==> src/rtl/serial_adder_pkg.sv <==
// Shared types and helpers for the bit-serial adder.
package serial_adder_pkg;

  typedef enum logic [1:0] {
    IDLE = 2'd0,
    RUN  = 2'd1,
    DONE = 2'd2
  } state_e;

  // Bit counter width; a floor of one bit keeps tiny widths legal.
  function automatic int cnt_width(input int w);
    return (w < 2) ? 1 : $clog2(w);
  endfunction

endpackage

==> src/rtl/fa_1bit.sv <==
// Single-bit full adder, reused as the arithmetic core of the serial adder.
module fa_1bit (
  input  logic a,
  input  logic b,
  input  logic cin,
  output logic sum,
  output logic cout
);

  assign sum  = a ^ b ^ cin;
  assign cout = (a & b) | (cin & (a ^ b));

endmodule

==> src/rtl/serial_adder.sv <==
// Bit-serial WIDTH-bit adder: operands stream LSB-first through one fa_1bit.
// state | meaning: IDLE accept operands; RUN one bit per clock; DONE hold result
module serial_adder
  import serial_adder_pkg::*;
#(
  parameter int WIDTH = 8
) (
  input  logic             clk,
  input  logic             rst,
  input  logic             in_valid,
  output logic             in_ready,
  input  logic [WIDTH-1:0] in_a,
  input  logic [WIDTH-1:0] in_b,
  input  logic             in_cin,
  output logic             out_valid,
  input  logic             out_ready,
  output logic [WIDTH-1:0] out_sum,
  output logic             out_cout,
  output logic             out_ovf
);

  localparam int            CW   = cnt_width(WIDTH);
  localparam logic [CW-1:0] LAST = CW'(WIDTH - 1);

  state_e            state_q;
  logic [WIDTH-1:0]  a_q;
  logic [WIDTH-1:0]  b_q;
  logic [WIDTH-1:0]  sum_q;
  logic [WIDTH-1:0]  sum_d;
  logic              carry_q;
  logic              cmsb_q;
  logic [CW-1:0]     cnt_q;
  logic              fa_sum;
  logic              fa_cout;

  fa_1bit u_fa (
    .a   (a_q[0]),
    .b   (b_q[0]),
    .cin (carry_q),
    .sum (fa_sum),
    .cout(fa_cout)
  );

  assign sum_d = {fa_sum, sum_q[WIDTH-1:1]};

  always_ff @(posedge clk) begin
    if (rst) begin
      state_q <= IDLE;
      a_q     <= '0;
      b_q     <= '0;
      sum_q   <= '0;
      carry_q <= 1'b0;
      cmsb_q  <= 1'b0;
      cnt_q   <= '0;
    end else begin
      case (state_q)
        IDLE: begin
          if (in_valid) begin
            a_q     <= in_a;
            b_q     <= in_b;
            carry_q <= in_cin;
            cnt_q   <= '0;
            state_q <= RUN;
          end
        end
        RUN: begin
          a_q     <= a_q >> 1;
          b_q     <= b_q >> 1;
          sum_q   <= sum_d;
          carry_q <= fa_cout;
          // carry_q here is the carry into the MSB; the counter parks at LAST.
          if (cnt_q == LAST) begin
            cmsb_q  <= carry_q;
            state_q <= DONE;
          end else begin
            cnt_q <= cnt_q + CW'(1);
          end
        end
        DONE: begin
          if (out_ready) state_q <= IDLE;
        end
        default: state_q <= IDLE;
      endcase
    end
  end

  assign in_ready  = (state_q == IDLE);
  assign out_valid = (state_q == DONE);
  assign out_sum   = sum_q;
  assign out_cout  = carry_q;
  assign out_ovf   = cmsb_q ^ carry_q;

endmodule

==> config.mk <==
export PLATFORM = asap7
export DESIGN_NAME = serial_adder
export DESIGN_NICKNAME = d
export VERILOG_FILES = /design/src/rtl/serial_adder_pkg.sv /design/src/rtl/fa_1bit.sv /design/src/rtl/serial_adder.sv
export SDC_FILE = /design/constraint.sdc
export NUM_CORES = 1
export LEC_CHECK = 0
export BUFFER_PORTS_ARGS = -buffer_cell BUFx2_ASAP7_75t_R
export CORE_AREA = 2.5 2.5 9.3 9.5
export CORNER = WC
export CTS_BUF_LIST = BUFx8_ASAP7_75t_R
export CTS_CLUSTER_SIZE = 14
export DETAILED_ROUTE_END_ITERATION = 10
export DIE_AREA = 0 0 11.8 12
export PLACE_DENSITY = 0.73
export SLEW_MARGIN = 30
export SYNTH_ARGS = -nofsm -noshare
export SYNTH_HDL_FRONTEND = slang
export SYNTH_SLANG_ARGS = --single-unit
==> constraint.sdc <==
# times in ps, capacitances in fF
create_clock -name clk -period 830 [get_ports clk]
set_input_delay 124.5 -clock clk [delete_from_list [all_inputs] [get_ports clk]]
set_output_delay 124.5 -clock clk [all_outputs]
set_load 1 [all_outputs]
==> results of run 1 <==
routing by layer:
metal | up-vias | global-route usage [%] | routed length [um]
M1 | 582 | - | -
M2 | 781 | 6.85 | 159
M3 | 52 | 6.33 | 188
M4 | 22 | 2.73 | 44
M5 | 0 | 1.77 | 25
M6 | 0 | 0 | 0
M7 | - | 0 | 0
kinds of logic after synthesis:
kind of cell	share of synthesized area [%]
adders and majority gates	0.911
and+or+nand+nor	12.4
DFF	40.3
xor gates and xnor gates	0.716
AOI/OAI and AO/OA	32.8
buffers and inverters	12.9
Yosys cell counts:
cell and count:
OR5x1 1, NAND2x2 1, NOR2x2 1, BUFx3 3, AO21x1 7, AND2x2 5
OA21x2 16, INVx4 1, XOR2x2 1, NAND2x1 17, AND3x1 1, AOI221x1 17
AO32x1 2, OR3x1 4, INVx1 17, OAI21x1 1, BUFx6f 4, DFFHQNx1 31
BUFx2 13, BUFx12f 1, AOI21x1 1, OA211x2 10, FAx1 1
path summary, 6_finish.rpt:
path | startpoint | slack, ps | cells past startpoint | to
max | state_q[1] | 379 | 3 | out_valid
min | a_q[2] | 89 | 1 | a_q[2]
max reg2reg | state_q[1] | 438 | 5 | a_q[4]
min reg2reg | a_q[2] | 89 | 1 | a_q[2]
per-stage QoR:
stage | cells | setup WS [ps] | hold slack, ps
5_1_grt | 230 | 366 | 90.1
2_1_floorplan | 156 | 506 | 84.9
4_1_cts | 230 | 376 | 90.4
3_3_place_gp | 217 | 401 | 88.4
6_report | 230 | 379 | 89.2
3_5_place_dp | 222 | 434 | 87.7
registers in the layout (all words and copies together), names as in the netlist:
name,flops
a_q,8
b_q,8
cmsb_q,1
cnt_q,3
out_cout,1
out_sum,8
state_q,2
where the power goes:
part	internal, mW	switching, mW
clock network	0.0166	0.0122
registers	0.0381	0.00157
logic	0.00748	0.00712
total	0.0622	0.0209
cell type report:
| cell class | instances | area [um2] | area share, % |
|---|---|---|---|
| timing repair buffer | 37 | 2.97 | 11.5 |
| multi-input combinational | 86 | 10.5 | 40.6 |
| clock buffer | 5 | 0.875 | 3.39 |
| inverter | 18 | 0.831 | 3.22 |
| tap | 50 | 1.46 | 5.65 |
| clock inverter | 3 | 0.146 | 0.565 |
| sequential | 31 | 9.04 | 35.0 |
==> metrics, run 1 <==
outcome finished clean; RePlAce Congestion between 0.5 and 0.6; die area between 100 and 150 um2; via density per instance approximately 6.2; Seq cells post-synth 31; detailed placer's ending HPWL between 300 and 400 um; Netlist cell types 23; final setup vio count 0; clock sink count 31; synth top area cells DFFHQNx1 (40%), AOI221x1 (15%), OA21x2 (7.3%), NAND2x1 (6.6%), OA211x2 (5.2%); Die Y 12 um; number of port buffers 32; Tcrit/Tclk final 54.3%; clock-pin transition on the worst setup and hold timing paths approximately 20 ps; CTS buffer count 5; Hold Buf Count CTS 0; Crit-path slowest cell DFFHQNx1; DR WL/cell 1.82 um; CTS tree done; Max-Cap Viols 0; total congestion overflow 0; fin nets 201; maximum buffer depth of the clock tree 2; Crit path max-delay family flip-flops; CP required 706 ps; largest net degree at the start of global routing 20; Final Max Slew Viols 0; post-synth top area cell DFFHQNx1; Least-Margin Pin Slew ~150 ps; critical path data arrival time 326 ps; worst vdd ir approximately 0.76 mV; H-Tree Depth 2; Placement Rows 25; post_cts resized 0; most common cell after layout, fill and taps aside BUFx2; clock period minus worst slack roughly 450 ps; post-route ant nets 0; share of layout cells above drive strength 1 between 40% and 50%; crit start category flip-flop; final core occ a little under three fifths; DR iter-0 viols 21; kind of critical path flip-flop to primary output; Bufs and invs on worst path 2; Synth top area share between 40% and 50%; CP max stage delay 140 ps; final WL 418 um; drt first pass iters 3; Gate Count Post-Synth 156; Setup TNS 0 ps; Root Driver BUFx8; crit-path cells INVx1, AND2x2, BUFx2; worst skew pair latency 66 ps; Finished Cell Area between 20 and 30 um2; postcts setup bufs 0; Final Skew 2.83 ps; Rel. slew slack between 50% and 60%; Synth warnings 1; I/O pins 33; Vias ~1400; CORE AREA 45.6 um2; most frequent cells in the layout BUFx2 (32), DFFHQNx1 (31), INVx1 (19); f_max 2220 MHz; capturing element type of the critical path primary output; # diodes 0; unrepaired setup endpoints after global routing no; Fillers roughly 220; via count of the first global-routing pass between 1000 and 1500; Pwr Density around 3200 nW/um2; first-pass GRT wire length about 650 um; residual DRC count 0; Pleak about 270 nW; Synth Net Count 178; placed cell areas roughly 25 um2; Syn-to-layout area delta 15.2%; aggregate global-route resource usage roughly 3.6%; die width between 10 and 15 um; Power, Total around 83 uW; HP Class flip-flop to flip-flop; Hold Vio Cnt, Final 0; Avg Inst Size Synth roughly 0.14 um2; register area share after synthesis 40.3%; Starting Density between 40% and 50%; Mapped Area 22.4 um2; worst-path maximum fanout 13
(Power assumes the default switching activity.)
==> run 2: changes to the inputs <==
- PLACE_DENSITY: 0.73 -> 0.76
- clock period: 830 -> 390 ps (I/O delays scaled with it)
==> run 2 against run 1 <==
Against the previous run:
- worst setup slack got worse by 350 ps
- critical path type unchanged
- critical path depth unchanged
- sequential power increased by 110%
- first-iteration DRC count increased to 2.6 times the previous value
- global-route usage increased by 0.14 points
- non-clock buffer count unchanged
- routed wire length increased by 3.1%
- clock power increased by 110%
- final cell count unchanged
- largest power group unchanged
- worst hold slack got worse by 58 ps
==> metrics, run 2 (synthesis results as in run 1) <==
detailed placer's ending HPWL 325 um (was 322 um); share of layout cells above drive strength 1 43.3% (unchanged); Final Skew 3.31 ps (was 2.83 ps); final setup vio count 0 (unchanged); Final Max Slew Viols 0 (unchanged); Comb pwr share 17.2% (was 17.7%); clock sink count 31 (unchanged); I/O pins 33 (unchanged); most frequent cells in the layout BUFx2 (35), DFFHQNx1 (31), INVx1 (19) (was BUFx2 (32), DFFHQNx1 (31), INVx1 (19)); aggregate global-route resource usage 3.72% (was 3.57%); outcome finished clean (unchanged); cell count of the worst reg-to-reg path 4 (was 5); Pwr Density 6880 nW/um2 (was 3230 nW/um2); CORE AREA 45.6 um2 (unchanged); capturing element type of the critical path primary output (unchanged); worst-path maximum fanout 7 (was 13); Least-Margin Pin Slew 137 ps (was 155 ps); CP required 332 ps (was 706 ps); placed cell areas 24.5 um2 (was 24.8 um2); first-pass GRT wire length 666 um (was 646 um); Max-Cap Viols 0 (unchanged); HP Start out_ready (was a_q[2]); final WL 431 um (was 418 um); HP Class input pin to flip-flop (was flip-flop to flip-flop); f_max 2810 MHz; kind of critical path flip-flop to primary output (unchanged); Tcrit/Tclk final slightly above 90%; post_cts resized 0 (unchanged); CTS buffer count 5 (unchanged); worst skew pair latency 66 ps (about the same); via count of the first global-routing pass 1368 (was 1356); worst hold path cell count 3 (was 1); unrepaired setup endpoints after global routing no (unchanged); Pleak 268 nW (was 274 nW); postcts setup bufs 0 (unchanged); Die Y 12 um (unchanged); Finished Cell Area 25.6 um2 (was 25.8 um2); H-Tree Depth 2 (unchanged); Hold Vio Cnt, Final 0 (unchanged); worst vdd ir 2.41 mV (was 0.758 mV); M4 global-route usage 2.68% (was 2.73%); internal power 131 uW (was 62.2 uW); maximum buffer depth of the clock tree 2 (unchanged); Critical Path Sink out_valid (unchanged); Top Usage Layer GRT M2 (unchanged); Placement Rows 25 (unchanged); clock period minus worst slack around 360 ps; number of port buffers 32 (unchanged); crit start category flip-flop (unchanged); Switching Fraction 25.2% (was 25.1%); Vias 1431 (was 1437); crit path launch state_q[1] (unchanged); clock-pin transition on the worst setup and hold timing paths 21 ps (was 20 ps); CTS tree done (unchanged); Setup TNS 0 ps (unchanged); fin nets 201 (unchanged); Root Driver BUFx8 (unchanged); critical path data arrival time 297 ps (was 326 ps); RePlAce Congestion 0.513 (was 0.508); Starting Density 49.2% (unchanged); grt M3 use 6.33% (unchanged); Worst R2R End a_q[5] (was a_q[4]); Hold Buf Count CTS 0 (unchanged); residual DRC count 0 (unchanged); largest net degree at the start of global routing 20 (unchanged); clock power share 34.6% (was 34.5%); most common cell after layout, fill and taps aside BUFx2 (unchanged); Switching Power 44.3 uW (was 20.9 uW); DR WL/cell 1.87 um (was 1.82 um); grt M2 use 7.32% (was 6.85%); Hold WS 31.6 ps (was 89.2 ps); die area 142 um2 (unchanged); drt first pass iters 3 (unchanged); via density per instance 6.22 (was 6.25); total congestion overflow 0 (unchanged); reg2reg setup slack 42 ps (was 438 ps); Rel. slew slack 57.2% (was 51.6%); post-route ant nets 0 (unchanged); die width 11.8 um (unchanged); sequential group share of total power 48.2% (was 47.7%); R2R Path Start state_q[0] (was state_q[1]); # diodes 0 (unchanged); DR iter-0 viols 54 (was 21); PnR worst setup slack 34.2 ps (was 379 ps); Fillers 243 (was 217); pre-CTS setup slack 49.3 ps (was 434 ps); Syn-to-layout area delta 14.1% (was 15.2%)
==> run 2: worst min-delay path by stage <==
| stage | to | slack, ps |
|---|---|---|
| final | state_q[1] | 32 |
| after global routing | state_q[1] | 33 |
| after CTS | cnt_q[2] | 31 |
| after detailed placement | b_q[4] | 88 |
| after global placement | a_q[6] | 89 |
| after floorplan | cnt_q[2] | 63 |
==> run 2: per-layer routing <==
layer | vias to the layer above | wire length, um | part of all wire [%]
M6 | 0 | 0 | 0
M1 | 582 | - | -
M2 | 767 | 160 | 37
M7 | - | 0 | 0
M4 | 19 | 43 | 10
M3 | 63 | 199 | 46
M5 | 0 | 28 | 6.5
==> run 2: worst max-delay path, cell delays in order, from the launching register on <==
cell	delay, ps
DFFHQNx1	120
INVx1	39
AND2x2	41
BUFx2	30
==> run 2: layout make-up <==
type	instances	area [um2]	share of cell area, %
Clock buffer	5	0.875	3.42
Clock inverter	3	0.146	0.570
Inverter	18	0.831	3.25
Multi-Input combinational cell	86	10.5	41.0
Sequential cell	31	9.04	35.4
Tap cell	50	1.46	5.70
Timing Repair Buffer	37	2.73	10.7
==> run 2: power groups by stage <==
stage / combinational [mW] / clock (mW) / sequential (mW)
finish: 0.0302 / 0.0609 / 0.0848
detailed placement: 0.0304 / 0 / 0.0869
global route: 0.0319 / 0.0641 / 0.0850
global placement: 0.0299 / 0 / 0.0869
CTS: 0.0305 / 0.0616 / 0.0848
floorplan: 0.0266 / 0 / 0.0864
==> run 2: metrics by stage <==
step,cells,util [%],power (mW)
finish,230,56.1,0.176
global route,230,56.1,0.181
CTS,230,56.1,0.177
detailed placement,222,53.9,0.117
global placement,222,53.9,0.117
floorplan,156,-,0.113
==> run 3: changes to the inputs <==
- PLACE_DENSITY: 0.76 -> 0.83
==> run 3 against run 2 <==
Against the previous run:
- design area grew 0.63%
- maximum frequency grew 2.4%
- power grew 4.6%
- final cell count is the same
- global-route usage grew 0.058 points
- via count grew 2.0%
- routed wire length grew 0.23%
==> metrics, run 3 (synthesis results as in run 1) <==
reg2reg setup slack 46 ps (was 42 ps); most common cell after layout, fill and taps aside BUFx2 (unchanged); residual DRC count 0 (unchanged); Hold WS 30.3 ps (was 31.6 ps); unrepaired setup endpoints after global routing no (unchanged); aggregate global-route resource usage 3.77% (was 3.72%); largest net degree at the start of global routing 20 (unchanged); Vias 1459 (was 1431); number of placed instances, taps included 222 (unchanged); R2R Path Start state_q[0] (unchanged); CTS tree done (unchanged); via count of the first global-routing pass 1434 (was 1368); clock-pin transition on the worst setup and hold timing paths 21 ps (about the same); M3 WL post-DR 195 um (was 199 um); postcts setup bufs 0 (unchanged); Syn-to-layout area delta 14.8% (was 14.1%); Crit path max-delay family flip-flops (unchanged); Setup TNS 0 ps (unchanged); Pwr Density 7150 nW/um2 (was 6880 nW/um2); most frequent cells in the layout BUFx2 (35), DFFHQNx1 (31), INVx1 (17), AOI221x1 (17), NAND2x1 (17) (was BUFx2 (35), DFFHQNx1 (31), INVx1 (19)); outcome finished clean (unchanged); HP Class input pin to flip-flop (unchanged); via density per instance 6.34 (was 6.22); Root Driver BUFx8 (unchanged); crit start category flip-flop (unchanged); WL M4 49 um (was 43 um); crit-path cells INVx1, AND2x2, BUFx2 (unchanged); worst-path maximum fanout 6 (was 7); final setup vio count 0 (unchanged); Placement Rows 25 (unchanged); worst skew pair latency 66 ps (about the same); wl on M2 157 um (was 160 um); Finished Cell Area 25.7 um2 (was 25.6 um2); DR WL/cell 1.88 um (was 1.87 um); kind of critical path flip-flop to primary output (unchanged); Rel. slew slack 56.6% (was 57.2%); final core occ 56.4% (was 56.1%); final WL 432 um (was 431 um); H-Tree Depth 2 (unchanged); post-route ant nets 0 (unchanged); I/O pins 33 (unchanged); f_max 2880 MHz (was 2810 MHz); DR iter-0 viols 63 (was 54); Fillers 252 (was 243); FF+latch area 9.04 um2 (unchanged); die width 11.8 um (unchanged); Min-Delay Endpoint state_q[1] (unchanged); HP Start out_ready (unchanged); Crit-path slowest cell DFFHQNx1 (unchanged); worst hold path cell count 3 (unchanged); Pleak 272 nW (was 268 nW); Die Y 12 um (unchanged); placed cell areas 24.5 um2 (unchanged); Hold Vio Cnt, Final 0 (unchanged); critical path data arrival time 289 ps (was 297 ps); Max-Cap Viols 0 (unchanged); worst vdd ir 1.91 mV (was 2.41 mV); CTS buffer count 5 (unchanged); Worst R2R End a_q[1] (was a_q[5]); non-filler cells, final 230 (unchanged); clock period minus worst slack 348 ps (was 356 ps); drt first pass iters 2 (was 3); CP required 332 ps (about the same); Tcrit/Tclk final 89.1% (was 91.2%); # diodes 0 (unchanged); maximum buffer depth of the clock tree 2 (unchanged); first-pass GRT wire length 682 um (was 666 um); total congestion overflow 0 (unchanged); clock sink count 31 (unchanged); Hold Buf Count CTS 0 (unchanged); Final Max Slew Viols 0 (unchanged); CORE AREA 45.6 um2 (unchanged); fin nets 201 (unchanged); detailed placer's ending HPWL 335 um (was 325 um); RePlAce Congestion 0.498 (was 0.513); cell count of the worst reg-to-reg path 4 (unchanged); Power, Total 184 uW (was 176 uW); share of layout cells above drive strength 1 44.4% (was 43.3%); Least-Margin Pin Slew 139 ps (was 137 ps); pre-CTS setup slack 52.5 ps (was 49.3 ps); Bufs and invs on worst path 2 (unchanged); Final Skew 2.46 ps (was 3.31 ps); PnR worst setup slack 42.4 ps (was 34.2 ps); Starting Density 49.2% (unchanged); capturing element type of the critical path primary output (unchanged); multi-input logic area 10.5 um2 (unchanged); die area 142 um2 (unchanged); post_cts resized 0 (unchanged); number of port buffers 32 (unchanged); CP max stage delay 114 ps (was 120 ps)
-- run 3: area by class of cell --
| class | count | share of cell area, % |
|---|---|---|
| multi-input cells | 86 | 40.8 |
| flip-flops and latches | 31 | 35.1 |
| repair buffers | 37 | 10.6 |
| well taps | 50 | 5.67 |
| clock buffers | 6 | 4.08 |
| inverters | 18 | 3.23 |
| clock inverters | 2 | 0.510 |
-- run 3: layer usage --
| layer | vias up | track usage, % | part of all wire [%] |
|---|---|---|---|
| M7 | - | 0 | 0 |
| M1 | 582 | - | - |
| M2 | 778 | 6.95 | 36 |
| M3 | 78 | 6.96 | 45 |
| M4 | 21 | 2.42 | 11 |
| M5 | 0 | 2.30 | 6.5 |
| M6 | 0 | 0 | 0 |
-- run 3: how the worst max path moves through the flow --
stage	from	end	slack, ps	depth (start not counted)
3_5_place_dp	state_q[0]	out_cout	53	4
4_1_cts	state_q[1]	out_valid	42	3
5_1_grt	state_q[0]	out_cout	30	4
6_report	state_q[1]	out_valid	42	3
3_3_place_gp	state_q[1]	cmsb_q	59	4
2_1_floorplan	state_q[1]	cmsb_q	66	5
-- run 3: where the power goes --
group / internal (mW) / total [mW] / switching, mW
sequential: 0.0811 / 0.0848 / 0.00357
combinational: 0.0150 / 0.0302 / 0.0151
clock: 0.0420 / 0.0690 / 0.0269
-- run 3: worst min-delay path, cell delays in order --
cell and delay, ps:
BUFx2 20, OR3x1 24, AOI21x1 13
